===== config.mk =====
export PLATFORM = asap7
export DESIGN_NAME = fifo_uart_tx
export DESIGN_NICKNAME = d
export VERILOG_FILES = /design/src/rtl/fifo_pkg.sv /design/src/rtl/uart_baud_tick.sv /design/src/rtl/fifo_uart_tx.sv
export SDC_FILE = /design/constraint.sdc
export NUM_CORES = 1
export LEC_CHECK = 0
export BUFFER_PORTS_ARGS = -buffer_cell BUFx2_ASAP7_75t_R
export CAP_MARGIN = 20
export CORE_ASPECT_RATIO = 1.4
export CORE_MARGIN = 0.75
export CORE_UTILIZATION = 50
export CORNER = TC
export DETAILED_ROUTE_END_ITERATION = 10
export GPL_ROUTABILITY_DRIVEN = 0
export GPL_TIMING_DRIVEN = 0
export PLACE_DENSITY = 0.7
export SYNTH_ARGS = -nofsm -noshare
export SYNTH_HDL_FRONTEND = slang
export SYNTH_SLANG_ARGS = --single-unit

===== constraint.sdc =====
# times in ps, capacitances in fF
create_clock -name clk -period 750 [get_ports clk]
set_clock_uncertainty 15 [all_clocks]
set_input_delay 150 -clock clk [delete_from_list [all_inputs] [get_ports clk]]
set_output_delay 150 -clock clk [all_outputs]
set_load 0.5 [all_outputs]

===== src/rtl/fifo_pkg.sv =====
// Shared types and defaults for the FIFO drain / UART transmit path.
package fifo_pkg;

    localparam int unsigned DEFAULT_CLKS_PER_BIT = 868;

    typedef enum logic [2:0] {
        IDLE  = 3'd0,
        POP   = 3'd1,
        LOAD  = 3'd2,
        START = 3'd3,
        DATA  = 3'd4,
        STOP  = 3'd5
    } uart_tx_state_t;

endpackage


===== src/rtl/uart_baud_tick.sv =====
// Bit-period counter: counts 0..CLKS_PER_BIT-1, wraps, and flags the terminal count.
module uart_baud_tick #(
    parameter int unsigned CLKS_PER_BIT = 868,
    localparam int unsigned CW          = $clog2(CLKS_PER_BIT)
) (
    input  logic          clk,
    input  logic          rst,
    input  logic          i_clear,
    output logic          o_tick_c,
    output logic [CW-1:0] o_cnt
);

    logic [CW-1:0] r_cnt;
    logic          w_terminal;

    assign w_terminal = (r_cnt == CW'(CLKS_PER_BIT - 1));
    assign o_tick_c   = w_terminal && !i_clear;
    assign o_cnt      = r_cnt;

    always_ff @(posedge clk or posedge rst) begin
        if (rst) begin
            r_cnt <= '0;
        end else if (i_clear || w_terminal) begin
            r_cnt <= '0;
        end else begin
            r_cnt <= r_cnt + CW'(1);
        end
    end

endmodule


===== src/rtl/fifo_uart_tx.sv =====
// Drains simple_fifo one word at a time and serialises each word as a start/data/stop
// UART frame, LSB first, with back-to-back frames when more data is waiting.
module fifo_uart_tx
    import fifo_pkg::*;
#(
    parameter int unsigned WIDTH        = 8,
    parameter int unsigned CLKS_PER_BIT = DEFAULT_CLKS_PER_BIT,
    parameter int unsigned STOP_BITS    = 1
) (
    input  logic             clk,
    input  logic             rst,
    input  logic             en,
    input  logic             fifo_empty,
    input  logic [WIDTH-1:0] fifo_data,
    output logic             fifo_rd,
    output logic             tx,
    output logic             busy,
    output logic             frame_done
);

    localparam int unsigned CW  = $clog2(CLKS_PER_BIT);
    localparam int unsigned BCW = (WIDTH > 1) ? $clog2(WIDTH) : 1;

    uart_tx_state_t   r_state;
    logic [WIDTH-1:0] r_shift;
    logic [BCW-1:0]   r_bit_cnt;
    logic             r_stop_cnt;
    logic             r_fifo_rd;
    logic             r_tx;
    logic             r_busy;
    logic             r_frame_done;

    logic             w_clear;
    logic             w_tick;
    logic [CW-1:0]    w_baud_cnt;
    logic             w_start;
    logic             w_last_stop_bit;
    logic             w_pre_last;

    assign w_clear         = (r_state == IDLE) || (r_state == POP) || (r_state == LOAD);
    assign w_start         = en && !fifo_empty;
    assign w_last_stop_bit = (r_stop_cnt == 1'(STOP_BITS - 1));
    // frame_done is registered, so it is raised one cycle ahead of the final stop cycle
    assign w_pre_last      = (r_state == STOP) && w_last_stop_bit &&
                             (w_baud_cnt == CW'(CLKS_PER_BIT - 2));

    uart_baud_tick #(
        .CLKS_PER_BIT (CLKS_PER_BIT)
    ) u_baud (
        .clk      (clk),
        .rst      (rst),
        .i_clear  (w_clear),
        .o_tick_c (w_tick),
        .o_cnt    (w_baud_cnt)
    );

    always_ff @(posedge clk or posedge rst) begin
        if (rst) begin
            r_state      <= IDLE;
            r_shift      <= '0;
            r_bit_cnt    <= '0;
            r_stop_cnt   <= 1'b0;
            r_fifo_rd    <= 1'b0;
            r_tx         <= 1'b1;
            r_busy       <= 1'b0;
            r_frame_done <= 1'b0;
        end else begin
            r_fifo_rd    <= 1'b0;
            r_frame_done <= w_pre_last;
            case (r_state)
                IDLE: begin
                    r_tx   <= 1'b1;
                    r_busy <= 1'b0;
                    if (w_start) begin
                        r_fifo_rd <= 1'b1;
                        r_busy    <= 1'b1;
                        r_state   <= POP;
                    end
                end
                POP: begin
                    r_state <= LOAD;
                end
                LOAD: begin
                    r_shift <= fifo_data;
                    r_tx    <= 1'b0;
                    r_state <= START;
                end
                START: begin
                    if (w_tick) begin
                        r_tx      <= r_shift[0];
                        r_shift   <= r_shift >> 1;
                        r_bit_cnt <= '0;
                        r_state   <= DATA;
                    end
                end
                DATA: begin
                    if (w_tick) begin
                        if (r_bit_cnt == BCW'(WIDTH - 1)) begin
                            r_tx       <= 1'b1;
                            r_stop_cnt <= 1'b0;
                            r_state    <= STOP;
                        end else begin
                            r_tx      <= r_shift[0];
                            r_shift   <= r_shift >> 1;
                            r_bit_cnt <= r_bit_cnt + BCW'(1);
                        end
                    end
                end
                STOP: begin
                    if (w_tick) begin
                        if (w_last_stop_bit) begin
                            // Chain straight into the next pop to avoid an idle gap
                            if (w_start) begin
                                r_fifo_rd <= 1'b1;
                                r_state   <= POP;
                            end else begin
                                r_busy  <= 1'b0;
                                r_state <= IDLE;
                            end
                        end else begin
                            r_stop_cnt <= r_stop_cnt + 1'b1;
                        end
                    end
                end
                default: begin
                    r_tx    <= 1'b1;
                    r_busy  <= 1'b0;
                    r_state <= IDLE;
                end
            endcase
        end
    end

    assign fifo_rd    = r_fifo_rd;
    assign tx         = r_tx;
    assign busy       = r_busy;
    assign frame_done = r_frame_done;

endmodule


Word level (Yosys, flattened, before mapping)
Index checks and enable logic that the tools add are counted.
Widths: inputs -> output; s select.
{"block": "classes", "addsub": 3, "eq_ne": 16, "n_mux": 34, "bitwise": 3, "reduce_logical": 21}
{"op": "$mux 3", "count": 9}
{"op": "$mux 8", "count": 3}
{"op": "$pmux 8 s3", "count": 1}
{"op": "$eq 10x10->1 const B", "count": 2}
{"op": "$pmux 3 s6", "count": 1}
{"op": "$reduce_and 4->1", "count": 4}
{"op": "$mux 1", "count": 14}
{"op": "$add 10x1->10 const B", "count": 1}
{"op": "$mux 10", "count": 1}
{"op": "$ne 2x2->1 const B", "count": 5}
{"op": "$eq 3x3->1 const B", "count": 3}
{"op": "$eq 3x2->1 const B", "count": 2}
{"op": "$ne 2x1->1 const B", "count": 3}
{"op": "$pmux 3 s2", "count": 1}
{"op": "$reduce_and 6->1", "count": 1}
{"op": "$logic_and 1x1->1", "count": 4}
{"op": "$pmux 1 s2", "count": 2}
{"op": "$pmux 1 s4", "count": 1}
{"op": "$reduce_bool 2->1", "count": 2}
{"op": "$reduce_or 4->1", "count": 1}
{"op": "$add 3x1->3 const B", "count": 1}
{"op": "$eq 3x1->1 const B", "count": 1}
{"op": "$logic_not 3->1", "count": 1}
{"op": "$logic_or 1x1->1", "count": 3}
{"op": "other kinds (7)", "count": 10}
{"block": "word_totals", "register_bits": 29, "in_bits": 12, "out_inout_bits": 4, "word_cells": 86}

Logic depth before layout (Yosys ltp)
{"block": "depth", "ltp_word": 7, "mapped_depth": 7, "depth_no_buf": 5}

Cells and area by module
From an unflattened synthesis, not the netlist that was laid out.
{"block": "unflattened", "hier_cells": 173, "hier_area_um2": 23.911}
{"module": "fifo_uart_tx", "instances": 1, "cells_per_inst": 119, "area_each_um2": 16.446, "seq_area_each_um2": 6.823}
{"module": "uart_baud_tick", "instances": 1, "cells_per_inst": 54, "area_each_um2": 7.465, "seq_area_each_um2": 3.791}

Least setup slack after synthesis
Ideal clock, no wire load.
{"block": "synth_timing", "path_type": "flip-flop to flip-flop", "from": "register u_baud.r_cnt[5], in the netlist u_baud.o_cnt[5]", "to": "register r_bit_cnt[2]", "setup_time_ps": 26.8, "t_arrival_ps": 255.0, "required_ps": 708.2, "setup_slack_ps": 453.2, "path_stages_with_launch": 7, "n_path_buf": 1, "synth_period_minus_slack_ps": 296.8, "cell_sequence": "DFFASRHQNx1 OR3x1 OR5x1 BUFx6f AO21x2 OR3x1 AOI22x1"}
{"block": "synth_via", "elab_chain_len": 4, "word_cells_on_any_way": 5, "classes_between": "3 x eq/ne; 2 x reduce/logical"}
{"item": "start, declared", "line_no": "uart_baud_tick.sv:13", "rtl": "logic [CW-1:0] r_cnt;"}
{"item": "start signal, assigned", "line_no": "uart_baud_tick.sv:26", "rtl": "r_cnt <= r_cnt + CW'(1);"}
{"item": "$eq 10x10->1 (*)", "line_no": "uart_baud_tick.sv:16", "rtl": "assign w_terminal = (r_cnt == CW'(CLKS_PER_BIT - 1));"}
{"item": "$logic_and 1x1->1 (*)", "line_no": "uart_baud_tick.sv:17", "rtl": "assign o_tick_c = w_terminal && !i_clear;"}
{"item": "$ne 2x1->1 (no line)"}
{"item": "$reduce_and 4->1 (no line) (*)"}
{"item": "end signal, assigned", "line_no": "fifo_uart_tx.sv:105", "rtl": "r_bit_cnt <= r_bit_cnt + BCW'(1);"}
{"item": "end, declared", "line_no": "fifo_uart_tx.sv:26", "rtl": "logic [BCW-1:0] r_bit_cnt;"}
Every way passes the cells marked *; elsewhere a longest branch is shown, timed or not.
A chain may end at the register's enable or synchronous reset.

Worst setup path after layout
{"block": "layout_timing", "from": "register r_busy, in the netlist busy", "to": "output port busy"}
{"item": "start, declared", "line_no": "fifo_uart_tx.sv:30", "rtl": "logic r_busy;"}
{"item": "start signal, assigned", "line_no": "fifo_uart_tx.sv:65", "rtl": "r_busy <= 1'b0;"}
{"item": "start signal, assigned", "line_no": "fifo_uart_tx.sv:73", "rtl": "r_busy <= 1'b0;"}
{"item": "start signal, assigned", "line_no": "fifo_uart_tx.sv:76", "rtl": "r_busy <= 1'b1;"}
{"item": "end, declared", "line_no": "fifo_uart_tx.sv:17", "rtl": "output logic busy,"}
No word-level cell between the ends.

==> flow_summary.yaml <==
run_status:
  status: "complete, no violations"
critical_path:
  slowest_stage: "DFFASRHQNx1"
  startpoint_type: "flop"
  crit_type: "flop to output pin"
  regToRegSetupSlack_ps: 437
  cp-end-kind: "output pin"
  reg2reg_from: "u_baud.o_cnt[5]"
  startpoint: "busy"
  worst-path-stages: 2
  r2r_cells: 6
  crit_fanout: 3
  reg2reg_to: "r_bit_cnt[2]"
  slowest_delay_ps: 66
  arrival_ps: 160
  path_cells: "INVx1 -> BUFx2"
  crit_buf_inv: 2
  cpLargestDelayFamily: "flip-flops"
  setup.worst_path.end: "busy"
  required_ps: 585
synth:
  synth_top_area_frac: 0.454
  synthXorXnorAreaFrac: 0.0137
  yosys.area.top_type: "DFFASRHQNx1"
  yosys.area_share.adder: 0.00561
  syn_area_per_cell_um2: 0.135
  synth-seq-area-share: 0.454
  synth-simple-area-share: 0.257
  synth_cells: 173
  synth_comb_area_leader: "simple AND/OR/NAND/NOR gates"
  synth_compound_area_frac: 0.195
  dominantRegCellSynth: "DFFASRHQNx1"
  synth.distinct_cells: 29
  synth.ff_latch_count: 28
  async_reset_ff_frac: 1.00
  synthTopCellsByArea: "DFFASRHQNx1, AO21x1, OA21x2"
  yosysWarnings: 1
  synth_area_um2: 23.4
clock_network:
  cts_hold_buffers: 0
  h-tree-depth: 1
  insertion_delay_ps: 53
  cts_buffer_depth: 2
  cts_inserted_buffers: 3
  postCtsSetupRepairBufs: 0
  cts_root_buf: "BUFx2"
  clkTransAtPathRegs_ps: 47
  ctsResizeCount: 0
  cts_tree: "built"
  clock_sinks: 28
grt:
  use_m2: 0.150
  use_m4: 0.0130
  grt_pass1_vias: 1594
  grt.busiest_layer: "M3"
  track_usage: 0.0756
  grt_pass1_wl_um: 666
  grtUsagem3: 0.178
  overflow: 0
  grt_max_degree: 29
detailed_routing:
  wl_per_cell_um: 1.44
  drt-m2-wl_um: 133
  wl_um: 400
  route.m4.wl_um: 19
  drt_iter0_drc: 17
  drcViolationCount: 0
  num_vias: 1629
  dr_wl_m3_um: 235
  postRouteAntennaNets: 0
  viasPerCell: 5.88
  drtPass1Iterations: 3
final_layout:
  multi_input_area_um2: 11.0
  final_nets: 232
  final_cell_mix: "DFFASRHQNx1, TIEHIx1, INVx1"
  final_layout_size_suffix_gt1_frac: 0.265
  nFillCells: 266
  register_area_um2: 10.6
  antenna_cells: 0
  areaGrowthSynthToFinish_pct: 18.2
sta:
  hold_slack_ps: 40.1
  relSlewSlack: 0.276
  slew_violations: 0
  hold_viol: 0
  post-route-period-util: 0.433
  finalSetupTns_ps: 0
  setup_viol: 0
  min_period_ps: 325
  rsz0062_at_grt: "no"
  tightest_slew_ps: 232
  fmax_mhz: 3080
  fin_ws_ps: 425
min_path:
  hp-start: "tx"
  worstHoldPathType: "flop to flop"
power_and_ir_drop:
  power_density_nw_per_um2: 4400
  p_leak_uw: 0.0199
  power_uw: 122
  ir_drop_uv: 2020
die:
  rows: 29
  fp.dieArea_um2: 69.8
  die_w_um: 7.28
  core_area_um2: 44.8
  start_util: 0.522
  die_y_um: 9.59
  ios: 16
placement:
  io_buffers: 15
  hpwl_um: 308
  pre_cts_ws_ps: 432
job:
  drv_cap: 0
[worst min path at each step]
stage | endpoint | slack [ps] | depth (start not counted)
3_5_place_dp | tx | 42 | 1
6_report | tx | 40 | 1
3_3_place_gp | tx | 42 | 1
2_1_floorplan | tx | 40 | 1
5_1_grt | tx | 42 | 1
4_1_cts | tx | 40 | 1
[cell type report]
| class | count | share of cell area |
|---|---|---|
| plain buffers | 8 | 0.0253 |
| clock buffers | 3 | 0.00791 |
| clock inverters | 1 | 0.00264 |
| inverters | 23 | 0.0364 |
| multi-input cells | 113 | 0.399 |
| flip-flops and latches | 28 | 0.384 |
| well taps | 58 | 0.0611 |
| tie cells | 28 | 0.0443 |
| repair buffers | 15 | 0.0395 |
[synth_stat cells, types with 2 or more instances]
cell type	n
DFFASRHQNx1	28
INVx1	23
AO21x1	20
AND3x1	16
OA21x2	14
NAND2x1	12
OR3x1	10
NOR2x1	7
OR2x2	6
AND2x2	5
BUFx2	4
AND4x1	3
BUFx3	3
OAI21x1	3
AO32x1	2
AOI22x1	2
OR5x1	2
XNOR2x2	2
[sequential cells by signal, indices dropped and copies added, names as in the netlist]
signal / flops
tx: 1
r_bit_cnt: 3
frame_done: 1
r_shift: 8
busy: 1
u_baud.o_cnt: 10
r_state: 3
fifo_rd: 1
[through the flow]
stage | instances | area (um^2) | utilization
after global routing | 277 | 27.7 | 0.617
after global placement | 273 | 27.4 | 0.611
final | 277 | 27.7 | 0.617
after floorplan | 200 | 24.6 | -
after CTS | 277 | 27.7 | 0.617
after detailed placement | 273 | 27.4 | 0.611
[where the power goes]
part | internal [uW] | switching (uW) | total (uW)
Combinational | 23.2 | 16.0 | 39.3
Clock | 4.77 | 13.5 | 18.3
Sequential | 52.0 | 12.1 | 64.1
[kinds of logic (layout without fill, tap and decap cells)]
| group | Yosys count | after routing |
|---|---|---|
| AOI/OAI and AO/OA | 45 | 45 |
| xor gates and xnor gates | 2 | 2 |
| adders and majority gates | 1 | 1 |
| buffers and inverters | 31 | 50 |
| DFF | 28 | 28 |
| other | 1 | 28 |
| and+or+nand+nor | 65 | 65 |
[layer usage]
| layer | part of all wire | up-vias |
|---|---|---|
| M2 | 0.33 | 921 |
| M6 | 0 | 0 |
| M7 | 0 | - |
| M3 | 0.59 | 49 |
| M1 | - | 647 |
| M5 | 0.028 | 0 |
| M4 | 0.048 | 12 |
[worst reg2reg max path: cells and delay by family, from the launching register on]
kind / cells / stage delay [ps]
AND/OR/NAND/NOR: 3 / 126
flip-flops: 1 / 87
AO/OA/AOI/OAI: 2 / 46
buffers and inverters: 1 / 24
Power figures use the tool's default switching activity.
